[src/rtl/spi_frame_ctrl_if.sv]
// DSP-side word handshake bundle for spi_frame_ctrl.
// The controller drives the master side; the DSP datapath uses the slave side.
interface spi_frame_ctrl_if #(
    parameter int WORD_W = 16
);
    logic [WORD_W-1:0] rx_data;
    logic              rx_valid;
    logic              rx_ready;
    logic [WORD_W-1:0] tx_data;
    logic              tx_load;
    logic              overrun;
    logic              ovr_clr;

    modport master (
        output rx_data, rx_valid, tx_load, overrun,
        input  rx_ready, tx_data, ovr_clr
    );

    modport slave (
        input  rx_data, rx_valid, tx_load, overrun,
        output rx_ready, tx_data, ovr_clr
    );
endinterface

[src/rtl/spi_frame_ctrl.sv]
// SPI mode-0 slave framing controller: synchronizes SCK/SS/MOSI, frames bits
// into words, drives MISO from a shadowed tx word, hands words to the DSP.
module spi_frame_ctrl #(
    parameter int WORD_BYTES  = 2,
    parameter int SYNC_STAGES = 2
) (
    input  logic Clk,
    input  logic Rst,
    input  logic SCK,
    input  logic SS,
    input  logic MOSI,
    output logic MISO,
    output logic SSPIF,
    output logic busy,
    spi_frame_ctrl_if.master bus
);
    localparam int WORD_W = 8 * WORD_BYTES;
    localparam int CW = $clog2(WORD_W);
    localparam logic [CW-1:0] LAST = CW'(WORD_W - 1);

    typedef enum logic {IDLE, SHIFT} state_t;

    state_t state, state_nx;

    logic [SYNC_STAGES-1:0] sck_q, ss_q, mosi_q;
    logic                   sck_d, ss_d;
    logic [SYNC_STAGES:0]   flush;
    logic                   armed;
    logic                   sck_s, ss_s, mosi_s;
    logic                   sck_rise, sck_fall, ss_fall, ss_rise;

    logic                   start, abort, rise, fall;
    logic                   word_done, byte_done;

    logic [CW-1:0]          bit_cnt;
    logic [WORD_W-2:0]      rx_shift;
    logic [WORD_W-1:0]      tx_shadow;

    assign sck_s  = sck_q[SYNC_STAGES-1];
    assign ss_s   = ss_q[SYNC_STAGES-1];
    assign mosi_s = mosi_q[SYNC_STAGES-1];

    assign sck_rise = sck_s & ~sck_d;
    assign sck_fall = ~sck_s & sck_d;
    assign ss_fall  = ~ss_s & ss_d & armed;
    assign ss_rise  = ss_s & ~ss_d;

    // Pin synchronizers, edge-detect copies, and a post-reset arm: a frame
    // may only start after SS has been seen high with real pin data.
    always_ff @(posedge Clk) begin
        if (Rst) begin
            sck_q  <= '0;
            ss_q   <= '1;
            mosi_q <= '0;
            sck_d  <= 1'b0;
            ss_d   <= 1'b1;
            flush  <= '0;
            armed  <= 1'b0;
        end else begin
            sck_q  <= {sck_q[SYNC_STAGES-2:0], SCK};
            ss_q   <= {ss_q[SYNC_STAGES-2:0], SS};
            mosi_q <= {mosi_q[SYNC_STAGES-2:0], MOSI};
            sck_d  <= sck_s;
            ss_d   <= ss_s;
            flush  <= {flush[SYNC_STAGES-1:0], 1'b1};
            if (flush[SYNC_STAGES] && ss_s) begin
                armed <= 1'b1;
            end
        end
    end

    // FSM state register.
    always_ff @(posedge Clk) begin
        if (Rst) begin
            state <= IDLE;
        end else begin
            state <= state_nx;
        end
    end

    // FSM next state: SS framing alone moves between IDLE and SHIFT.
    always_comb begin
        state_nx = state;
        unique case (state)
            IDLE:  if (start) state_nx = SHIFT;
            SHIFT: if (abort) state_nx = IDLE;
        endcase
    end

    // FSM outputs: per-cycle strobes; ss_rise masks a coincident SCK edge.
    always_comb begin
        start = 1'b0;
        abort = 1'b0;
        rise  = 1'b0;
        fall  = 1'b0;
        busy  = 1'b0;
        unique case (state)
            IDLE: start = ss_fall;
            SHIFT: begin
                busy  = ~ss_s;
                abort = ss_rise;
                rise  = sck_rise & ~ss_rise;
                fall  = sck_fall & ~ss_rise;
            end
        endcase
        word_done = rise && (bit_cnt == LAST);
        byte_done = rise && (bit_cnt[2:0] == 3'd7);
    end

    // Bit datapath: shift registers, bit counter, MISO and tx reloads.
    // tx_shadow holds the bits still to send after the one on MISO, except
    // right after a word boundary where it holds the whole next word.
    always_ff @(posedge Clk) begin
        if (Rst) begin
            bit_cnt   <= '0;
            rx_shift  <= '0;
            tx_shadow <= '0;
            MISO      <= 1'b0;
            SSPIF     <= 1'b0;
            bus.tx_load <= 1'b0;
        end else begin
            SSPIF       <= byte_done;
            bus.tx_load <= start | word_done;
            if (start) begin
                tx_shadow <= bus.tx_data << 1;
                MISO      <= bus.tx_data[WORD_W-1];
                bit_cnt   <= '0;
            end else if (abort) begin
                MISO    <= 1'b0;
                bit_cnt <= '0;
            end else if (rise) begin
                rx_shift <= {rx_shift[WORD_W-3:0], mosi_s};
                bit_cnt  <= word_done ? '0 : bit_cnt + 1'b1;
                if (word_done) begin
                    tx_shadow <= bus.tx_data;
                end
            end else if (fall) begin
                MISO      <= tx_shadow[WORD_W-1];
                tx_shadow <= tx_shadow << 1;
            end
        end
    end

    // Word handoff to the DSP with overrun tracking; a drop beats ovr_clr.
    always_ff @(posedge Clk) begin
        if (Rst) begin
            bus.rx_data  <= '0;
            bus.rx_valid <= 1'b0;
            bus.overrun  <= 1'b0;
        end else begin
            if (word_done && (!bus.rx_valid || bus.rx_ready)) begin
                bus.rx_data  <= {rx_shift, mosi_s};
                bus.rx_valid <= 1'b1;
            end else if (bus.rx_valid && bus.rx_ready) begin
                bus.rx_valid <= 1'b0;
            end
            if (word_done && bus.rx_valid && !bus.rx_ready) begin
                bus.overrun <= 1'b1;
            end else if (bus.ovr_clr) begin
                bus.overrun <= 1'b0;
            end
        end
    end
endmodule

[src/flat_wrapper.sv]
// flat-port wrapper written by rule: the top's interface ports become plain ports
module spi_frame_ctrl_flat 
#(
    parameter int WORD_BYTES  = 2,
    parameter int SYNC_STAGES = 2
)
  (Clk, Rst, SCK, SS, MOSI, MISO, SSPIF, busy, bus_rx_data, bus_rx_valid, bus_tx_load, bus_overrun, bus_rx_ready, bus_tx_data, bus_ovr_clr);
  spi_frame_ctrl_if #(.WORD_W((16))) bus_i ();
  input  logic Clk;
  input  logic Rst;
  input  logic SCK;
  input  logic SS;
  input  logic MOSI;
  output logic MISO;
  output logic SSPIF;
  output logic busy;
  output wire logic [$bits(bus_i.rx_data)-1:0] bus_rx_data;
  output wire logic [$bits(bus_i.rx_valid)-1:0] bus_rx_valid;
  output wire logic [$bits(bus_i.tx_load)-1:0] bus_tx_load;
  output wire logic [$bits(bus_i.overrun)-1:0] bus_overrun;
  input wire logic [$bits(bus_i.rx_ready)-1:0] bus_rx_ready;
  input wire logic [$bits(bus_i.tx_data)-1:0] bus_tx_data;
  input wire logic [$bits(bus_i.ovr_clr)-1:0] bus_ovr_clr;
  assign bus_rx_data = bus_i.rx_data;
  assign bus_rx_valid = bus_i.rx_valid;
  assign bus_tx_load = bus_i.tx_load;
  assign bus_overrun = bus_i.overrun;
  assign bus_i.rx_ready = bus_rx_ready;
  assign bus_i.tx_data = bus_tx_data;
  assign bus_i.ovr_clr = bus_ovr_clr;
  spi_frame_ctrl #(.WORD_BYTES(WORD_BYTES), .SYNC_STAGES(SYNC_STAGES)) u_core (.Clk(Clk), .Rst(Rst), .SCK(SCK), .SS(SS), .MOSI(MOSI), .MISO(MISO), .SSPIF(SSPIF), .busy(busy), .bus(bus_i));
endmodule
[config.mk]
export PLATFORM = asap7
export DESIGN_NAME = spi_frame_ctrl_flat
export DESIGN_NICKNAME = d
export VERILOG_FILES = /design/src/rtl/spi_frame_ctrl_if.sv /design/src/rtl/spi_frame_ctrl.sv /design/src/flat_wrapper.sv
export SDC_FILE = /design/constraint.sdc
export NUM_CORES = 1
export LEC_CHECK = 0
export BUFFER_PORTS_ARGS = -buffer_cell BUFx4_ASAP7_75t_R
export CAP_MARGIN = 5
export CORE_UTILIZATION = 45
export CORNER = BC
export DETAILED_ROUTE_END_ITERATION = 8
export GPL_ROUTABILITY_DRIVEN = 0
export PLACE_DENSITY = 0.72
export SYNTH_ARGS = -nofsm -noshare
export SYNTH_HDL_FRONTEND = slang
export SYNTH_SLANG_ARGS = --single-unit
[constraint.sdc]
# times in ps, capacitances in fF
create_clock -name Clk -period 490 [get_ports Clk]
set_input_delay 73.5 -clock Clk [delete_from_list [all_inputs] [get_ports Clk]]
set_output_delay 73.5 -clock Clk [all_outputs]
set_load 5 [all_outputs]
==> flow_metrics.env, run 1 <==
export IMPL_status="complete, no violations"
export IMPL_drt_initial_drc_count=166
export IMPL_fp_dieW_um=12.0
export IMPL_max_clock_path_buffers=2
export IMPL_grt_pass1_vias=2966
export IMPL_top_layer="M5"
export IMPL_grt_pass1_wl_um=1320
export IMPL_p_per_area_nw_per_um2=7610
export IMPL_hold_viol_final=0
export IMPL_ys_top_cells_by_count="DFFHQNx1 (69), OR3x1 (64), INVx1 (58)"
export IMPL_synth_seq_cells=69
export IMPL_m4_wirelength_um=75
export IMPL_postCtsSetupRepairBufs=0
export IMPL_nets=404
export IMPL_syn_area_um2=44.9
export IMPL_num_fill_cells=511
export IMPL_worst_slack_ps=203
export IMPL_ir_drop_mv=1.92
export IMPL_wl_m2_um=331
export IMPL_detail_route_wl_per_cell_um=1.76
export IMPL_cp_required_ps=528
export IMPL_viasPerCell=7.05
export IMPL_maxSlewViolCount=0
export IMPL_numCtsBuffers=9
export IMPL_first_pass_iters=4
export IMPL_coreArea_um2=96.6
export IMPL_ant_nets=0
export IMPL_clk_pin_slew_ps=30
export IMPL_maxCapViolCount=0
export IMPL_finClkSkew_ps=4.51
export IMPL_cts_sinks=69
export IMPL_power_uw=391
export IMPL_clockRootBuffer="BUFx2"
export IMPL_max_freq_mhz=3480
export IMPL_synthCells=353
export IMPL_via_count=3231
export IMPL_ys_warnings_count=1
export IMPL_grtUsageTotal_pct=6.81
export IMPL_worst_setup_path_end_kind="flop"
export IMPL_crit_type="reg2reg"
export IMPL_setup_viol=0
export IMPL_initial_utilization_pct=46.5
export IMPL_ios=45
export IMPL_place_ws_ps=204
export IMPL_tightest_slew_ps=246
export IMPL_grt_remaining_overflow=0
export IMPL_worstPathMaxFanout=33
export IMPL_maxSlewHeadroom_pct=23.0
export IMPL_wl_m3_um=370
export IMPL_clk_latency_ps=48
export IMPL_finalCritPeriodShare_pct=58.6
export IMPL_power_leakage_uw=0.0355
export IMPL_syn_mean_instance_area_um2=0.127
export IMPL_htreeDepth=3
export IMPL_synth_area_leader_cell="DFFHQNx1"
export IMPL_synth_ff_type="DFFHQNx1"
export IMPL_rsz0062_at_grt="no"
export IMPL_syn_to_final_growth_pct=14.3
export IMPL_drc=0
export IMPL_start_kind="flop"
export IMPL_placementRows=36
export IMPL_synth_top_area_share_pct=44.8
export IMPL_dieArea_um2=144
export IMPL_cts_tree="done"
export IMPL_ctsHoldBuffers=0
export IMPL_hold_worst_slack_ps=31.8
export IMPL_dp_final_hpwl_um=515
export IMPL_layout_core_utilization_pct=53.2
export IMPL_setup_tns_final_ps=0
export IMPL_io_buffer_count=44
export IMPL_synth_nets=376
export IMPL_post_route_min_period_ps=287
export IMPL_arrival_ps=325
export IMPL_final_layout_size_suffix_gt1_share_pct=32.9
export IMPL_synth_most_common_cell="DFFHQNx1"
export IMPL_yosys_cell_types_count=26
export IMPL_synth_area_leaders="DFFHQNx1 (45%), OA211x2 (13%), OR3x1 (12%)"
export IMPL_grt_max_degree=57
export IMPL_antenna_cells=0
export IMPL_async_flop_share_pct=0
export IMPL_wl_um=804
export IMPL_ys_seq_area_share_pct=44.8
export IMPL_hp_class="reg2reg"
export IMPL_die_h_um=12.0
export IMPL_cts_resized=0
## layout make-up
class                           instances  area (µm²)  area share (%)
Sequential cell                        69        20.1            39.2
Multi-Input combinational cell        198        19.9            38.8
Timing Repair Buffer                   44        4.49            8.74
Inverter                               59        2.62            5.11
Tap cell                               72        2.10            4.09
Clock buffer                           10        1.09            2.13
Clock inverter                          6        1.04            2.01
## worst max-delay path, cell delays in order (launching register included)
cell	delay, ps
DFFHQNx1	47
INVx1	16
NAND2x1	58
OR4x2	72
NOR2x1	46
OA211x2	32
## placed cells by master, fill, tap and decap left out, drive strengths merged, types with 2 or more instances in the layout
cell type and n:
AND2 9, AND3 9, BUF 54, DFFHQN 69, AO32 14, NAND2 9
AO21 16, OR4 3, CKINVDC 2, NOR2 14, OR3 64, INV 63
OAI22 3, AOI21 2, OA211 49, OR2 2
## final timing paths
kind              cells after the start  slack (ps)                endpoint            start
setup / recovery                      5         203  u_core.bus.rx_data[14]  u_core.sck_q[1]
setup reg to reg                      5         203  u_core.bus.rx_data[14]  u_core.sck_q[1]
hold reg to reg                       1          32         u_core.sck_q[1]  u_core.sck_q[0]
hold / removal                        1          32         u_core.sck_q[1]  u_core.sck_q[0]
## sequential cells by signal, indices dropped and copies added, names as in the netlist
name,cells
u_core.rx_shift,15
u_core.SSPIF,1
u_core.bus.rx_valid,1
u_core.ss_d,1
u_core.MISO,1
u_core.bus.rx_data,16
u_core.armed,1
u_core.bus.tx_load,1
u_core.bit_cnt,4
u_core.mosi_q,2
u_core.bus.overrun,1
u_core.tx_shadow,16
u_core.ss_q,2
u_core.state,1
u_core.sck_q,2
u_core.sck_d,1
u_core.flush,3
## cells by family (layout without fill, tap and decap cells)
logic type	count (synthesis)	count (layout)	share of synthesized area, %
buffers and inverters	86	119	10.9
DFF	69	69	44.8
AOI/OAI and AO/OA	88	88	22.4
and+or+nand+nor	110	110	21.9
## metrics by stage
step	cells	instance area [µm²]
after floorplan	353	44.9
after global routing	458	51.4
after global placement	442	49.3
final	458	51.4
after detailed placement	442	49.3
after CTS	458	51.4
## report_power, final
part / switching [µW] / leakage, µW / total (µW) / internal [µW]
sequential: 1.70 / 0.0112 / 215 / 214
combinational: 11.2 / 0.0229 / 21.7 / 10.5
clock: 91.0 / 0.00133 / 154 / 62.8
total: 104 / 0.0355 / 391 / 287
## per-layer routing
| metal | global-route usage, % | vias to the layer above |
|---|---|---|
| M7 | 0 | - |
| M6 | 0 | 0 |
| M5 | 2.22 | 0 |
| M4 | 2.74 | 32 |
| M3 | 12.3 | 210 |
| M2 | 16.2 | 1708 |
| M1 | - | 1281 |
(Power assumes the default switching activity.)
==> inputs of run 2 (changes only) <==
clock period = 273 ps   (was 490 ps; I/O delays follow)
==> flow_metrics.env, run 2 (synthesis results as in run 1) <==
export IMPL_status="complete, no violations"
export IMPL_htreeDepth=3
export IMPL_wl_m3_um=350
export IMPL_io_buffer_count=44
export IMPL_power_leakage_uw=0.0362
export IMPL_cp_num_buf_inv=0
export IMPL_coreArea_um2=96.6
export IMPL_initial_utilization_pct=46.5
export IMPL_ir_drop_mv=3.85
export IMPL_placementRows=36
export IMPL_grtUsageTotal_pct=7.04
export IMPL_setup_viol=0
export IMPL_min_from="MOSI"
export IMPL_hp_class="in2reg"
export IMPL_ff2ff_path_depth=5
export IMPL_p_per_area_nw_per_um2=13600
export IMPL_hold_depth=2
export IMPL_hold_viol_final=0
export IMPL_maxCapViolCount=0
export IMPL_cts_resized=0
export IMPL_drc=0
export IMPL_finalCritPeriodShare_pct=83.4
export IMPL_layout_core_utilization_pct=53.4
export IMPL_clockRootBuffer="BUFx2"
export IMPL_arrival_ps=267
export IMPL_grt_pass1_wl_um=1360
export IMPL_slowest_delay_ps=60
export IMPL_grt_pass1_vias=2945
export IMPL_top_layer="M5"
export IMPL_crit_type="reg2reg"
export IMPL_grt_max_degree=34
export IMPL_ant_nets=0
export IMPL_m4_wirelength_um=82
export IMPL_maxSlewHeadroom_pct=71.5
export IMPL_dp_final_hpwl_um=540
export IMPL_worstPathMaxFanout=18
export IMPL_start_kind="flop"
export IMPL_cp_required_ps=312
export IMPL_wl_m2_um=365
export IMPL_power_uw=700
export IMPL_wl_um=826
export IMPL_reg_largest_list="u_core.bus.rx_data: 16 flops, u_core.tx_shadow: 16 flops, u_core.rx_shift: 15 flops"
export IMPL_first_pass_iters=4
export IMPL_slowest_stage="DFFHQNx1"
export IMPL_via_count=3304
export IMPL_numCtsBuffers=9
export IMPL_fp_dieW_um=12.0
export IMPL_cp_top_family="simple AND/OR/NAND/NOR gates"
export IMPL_ios=45
export IMPL_hold_path_end="u_core.mosi_q[0]"
export IMPL_die_h_um=12.0
export IMPL_drt_initial_drc_count=156
export IMPL_maxSlewViolCount=0
export IMPL_path_cells="NOR2x2 -> AND3x4 -> AO31x2 -> NOR2x1 -> OA211x2"
export IMPL_detail_route_wl_per_cell_um=1.78
export IMPL_postCtsSetupRepairBufs=0
export IMPL_clk_latency_ps=48
export IMPL_syn_to_final_growth_pct=14.7
export IMPL_viasPerCell=7.11
export IMPL_cts_tree="done"
export IMPL_nets=411
export IMPL_reg2reg_slack_ps=45
export IMPL_post_route_min_period_ps=228
export IMPL_antenna_cells=0
export IMPL_finClkSkew_ps=4.32
export IMPL_crit_cells=5
export IMPL_grt_remaining_overflow=0
export IMPL_rr_endpoint="u_core.tx_shadow[13]"
export IMPL_final_common_cell="DFFHQNx1"
export IMPL_setup_tns_final_ps=0
export IMPL_final_layout_size_suffix_gt1_share_pct=34.1
export IMPL_tightest_slew_ps=91.1
export IMPL_rsz0062_at_grt="no"
export IMPL_cts_sinks=69
export IMPL_clk_pin_slew_ps=30
export IMPL_dieArea_um2=144
export IMPL_max_clock_path_buffers=2
export IMPL_worstReg2RegStart="u_core.ss_d"
export IMPL_ctsHoldBuffers=0
export IMPL_final_cell_mix="DFFHQNx1 (69), OR3x1 (64), INVx1 (58)"
export IMPL_worst_setup_path_end_kind="flop"
export IMPL_max_freq_mhz=4390
==> run 2: per-stage QoR <==
stage	instances	cell area (µm²)	setup WS (ps)	hold slack (ps)
4_1_cts	465	51.6	47.1	5.36
3_5_place_dp	449	49.9	45.1	31.4
2_1_floorplan	353	44.9	73.3	30.4
5_1_grt	465	51.6	39.4	2.55
6_report	465	51.6	45.5	6.59
3_3_place_gp	449	49.9	48.1	30.6
==> run 2: how the worst max path moves through the flow <==
stage                     slack (ps)            from                     end
after floorplan                   73  u_core.ss_q[1]  u_core.bus.rx_data[10]
after global placement            48     u_core.ss_d    u_core.tx_shadow[13]
after detailed placement          45     u_core.ss_d    u_core.tx_shadow[13]
after CTS                         47     u_core.ss_d    u_core.tx_shadow[13]
after global routing              39     u_core.ss_d    u_core.tx_shadow[14]
final                             45     u_core.ss_d    u_core.tx_shadow[13]
==> run 2: cell type report <==
class / instances / area (µm²)
sequential: 69 / 20.1
inverter: 59 / 2.62
fill: 505 / 45.0
multi-input combinational: 198 / 19.9
tap: 72 / 2.10
timing repair buffer: 51 / 5.10
clock buffer: 11 / 1.21
clock inverter: 5 / 0.481
==> run 2: power by group <==
part,internal [µW],switching [µW]
logic,19.8,20.5
registers,383,3.12
clock network,116,157
==> run 2: layer usage <==
layer  global-route usage (%)  up-vias
M1                          -     1295
M2                       17.9     1741
M3                       11.7      234
M4                       2.77       34
M5                       2.44        0
M6                          0        0
M7                          0        -
==> inputs of run 3 (changes only) <==
ABC_AREA = 1   (was default)
clock period = 220 ps   (was 273 ps; I/O delays follow)
==> flow_metrics.env, run 3 <==
export IMPL_status="complete, no violations"
export IMPL_hp_class="in2reg"
export IMPL_rsz0062_at_grt="no"
export IMPL_die_h_um=12.5
export IMPL_cts_tree="done"
export IMPL_detail_route_wl_per_cell_um=1.46
export IMPL_hold_depth=3
export IMPL_worst_setup_path_end_kind="flop"
export IMPL_cts_sinks=69
export IMPL_ant_nets=0
export IMPL_worstPathMaxFanout=32
export IMPL_syn_to_final_growth_pct=16.3
export IMPL_nets=472
export IMPL_maxSlewHeadroom_pct=78.0
export IMPL_first_pass_iters=4
export IMPL_place_ws_ps=20.3
export IMPL_post_route_min_period_ps=207
export IMPL_setup_viol=0
export IMPL_rr_endpoint="u_core.bus.rx_data[13]"
export IMPL_min_from="bus_tx_data[0]"
export IMPL_synth_most_common_cell="NOR2x1"
export IMPL_grt_remaining_overflow=0
export IMPL_synth_top_area_share_pct=40.6
export IMPL_viasPerCell=5.77
export IMPL_final_cell_mix="NOR2x1 (81), DFFHQNx1 (69), OAI21x1 (62)"
export IMPL_reg2reg_slack_ps=13
export IMPL_cts_resized=0
export IMPL_clk_latency_ps=48
export IMPL_finClkSkew_ps=4.31
export IMPL_synth_area_leaders="DFFHQNx1 (41%), OAI21x1 (15%), NOR2x1 (14%)"
export IMPL_clockRootBuffer="BUFx2"
export IMPL_initial_utilization_pct=46.4
export IMPL_clk_pin_slew_ps=29
export IMPL_layout_core_utilization_pct=53.9
export IMPL_grtUsageTotal_pct=6.84
export IMPL_crit_type="reg2reg"
export IMPL_m4_wirelength_um=55
export IMPL_stdcell_count=530
export IMPL_grt_pass1_wl_um=1360
export IMPL_dp_final_hpwl_um=557
export IMPL_dieArea_um2=156
export IMPL_max_clock_path_buffers=2
export IMPL_reg_largest_list="u_core.bus.rx_data: 16 flops, u_core.tx_shadow: 16 flops, u_core.rx_shift: 15 flops"
export IMPL_grt_max_degree=33
export IMPL_finalCritPeriodShare_pct=94.2
export IMPL_hold_path_end="u_core.tx_shadow[0]"
export IMPL_wl_m2_um=327
export IMPL_ys_warnings_count=1
export IMPL_ios=45
export IMPL_io_buffer_count=44
export IMPL_syn_mean_instance_area_um2=0.124
export IMPL_cp_required_ps=258
export IMPL_worstReg2RegStart="u_core.bit_cnt[0]"
export IMPL_final_common_cell="NOR2x1"
export IMPL_coreArea_um2=107
export IMPL_synth_nets=422
export IMPL_maxSlewViolCount=0
export IMPL_async_flop_share_pct=0
export IMPL_tightest_slew_ps=70.4
export IMPL_htreeDepth=3
export IMPL_syn_area_um2=49.6
export IMPL_power_leakage_uw=0.0363
export IMPL_setup_tns_final_ps=0
export IMPL_arrival_ps=245
export IMPL_drt_initial_drc_count=81
export IMPL_final_layout_size_suffix_gt1_share_pct=23.1
export IMPL_grt_pass1_vias=3102
export IMPL_wl_um=776
export IMPL_maxCapViolCount=0
export IMPL_ys_top_cells_by_count="NOR2x1 (81), DFFHQNx1 (69), OAI21x1 (62)"
export IMPL_worst_slack_ps=12.7
export IMPL_wl_m3_um=360
export IMPL_via_count=3058
export IMPL_max_freq_mhz=4820
export IMPL_antenna_cells=0
export IMPL_place_area_um2=55.8
export IMPL_p_per_area_nw_per_um2=15200
export IMPL_postCtsSetupRepairBufs=0
export IMPL_dp_cells=511
export IMPL_ir_drop_mv=6.76
export IMPL_placementRows=38
export IMPL_synthCells=399
export IMPL_fp_dieW_um=12.5
export IMPL_ff2ff_path_depth=8
export IMPL_drc=0
export IMPL_ys_seq_area_share_pct=40.6
export IMPL_numCtsBuffers=9
export IMPL_fin_area_um2=57.7
export IMPL_hold_viol_final=0
export IMPL_synth_ff_type="DFFHQNx1"
export IMPL_synth_seq_cells=69
export IMPL_yosys_cell_types_count=20
export IMPL_synth_area_leader_cell="DFFHQNx1"
export IMPL_start_kind="flop"
## run 3: layer usage
| layer | vias to the layer above | global-route usage [%] | part of all wire [%] |
|---|---|---|---|
| M1 | 1338 | - | - |
| M2 | 1585 | 15.7 | 42 |
| M3 | 98 | 12.6 | 46 |
| M4 | 37 | 2.51 | 7.1 |
| M5 | 0 | 2.95 | 4.4 |
| M6 | 0 | 0 | 0 |
| M7 | - | 0 | 0 |
## run 3: worst max path at each step
stage / cells past startpoint / slack (ps) / startpoint / end
global route: 8 / 5 / u_core.bit_cnt[0] / u_core.bus.rx_data[13]
floorplan: 7 / 7 / u_core.state / u_core.tx_shadow[13]
finish: 8 / 13 / u_core.bit_cnt[0] / u_core.bus.rx_data[13]
global placement: 8 / 25 / u_core.ss_d / u_core.tx_shadow[9]
detailed placement: 8 / 20 / u_core.ss_d / u_core.tx_shadow[5]
CTS: 8 / 18 / u_core.ss_d / u_core.tx_shadow[5]
## run 3: power breakdown
group	switching (µW)	leakage, µW	internal [µW]
registers	3.24	0.0112	475
clock network	192	0.00131	144
logic	35.2	0.0238	27.1
total	230	0.0363	646
## run 3: logic make-up after synthesis
kind of cell | count (synthesis) | share of synthesized area (%)
DFF | 69 | 40.6
AOI/OAI and AO/OA | 103 | 23.3
and+or+nand+nor | 155 | 27.8
buffers and inverters | 72 | 8.32
## run 3: final cells by class
class,count,area (µm²)
Clock buffer,11,1.21
Clock inverter,5,0.481
Fill cell,585,49.3
Inverter,49,2.16
Multi-Input combinational cell,258,25.3
Sequential cell,69,20.1
Tap cell,76,2.22
Timing Repair Buffer,62,6.14
## run 3: critical path: stages (launching register included)
cell and delay [ps]:
DFFHQNx1 49, NOR2x1 18, NAND2x1 15, NOR2x1 16, NAND2x1 18, NOR2x1 12
BUFx6f 20, AND2x2 27, NOR2x1 8
## run 3: repair_timing
action,4_1_cts,5_1_grt
hold buffers,2,1
hold endpoints to repair,2,1
endpoints found under the setup margin,0,0
## run 3: per-stage QoR
stage          total power (µW)  hold slack [ps]
2_1_floorplan               538             30.4
3_3_place_gp                559             30.7
3_5_place_dp                559             30.9
4_1_cts                     882            0.364
5_1_grt                     898             2.46
6_report                    877             4.56
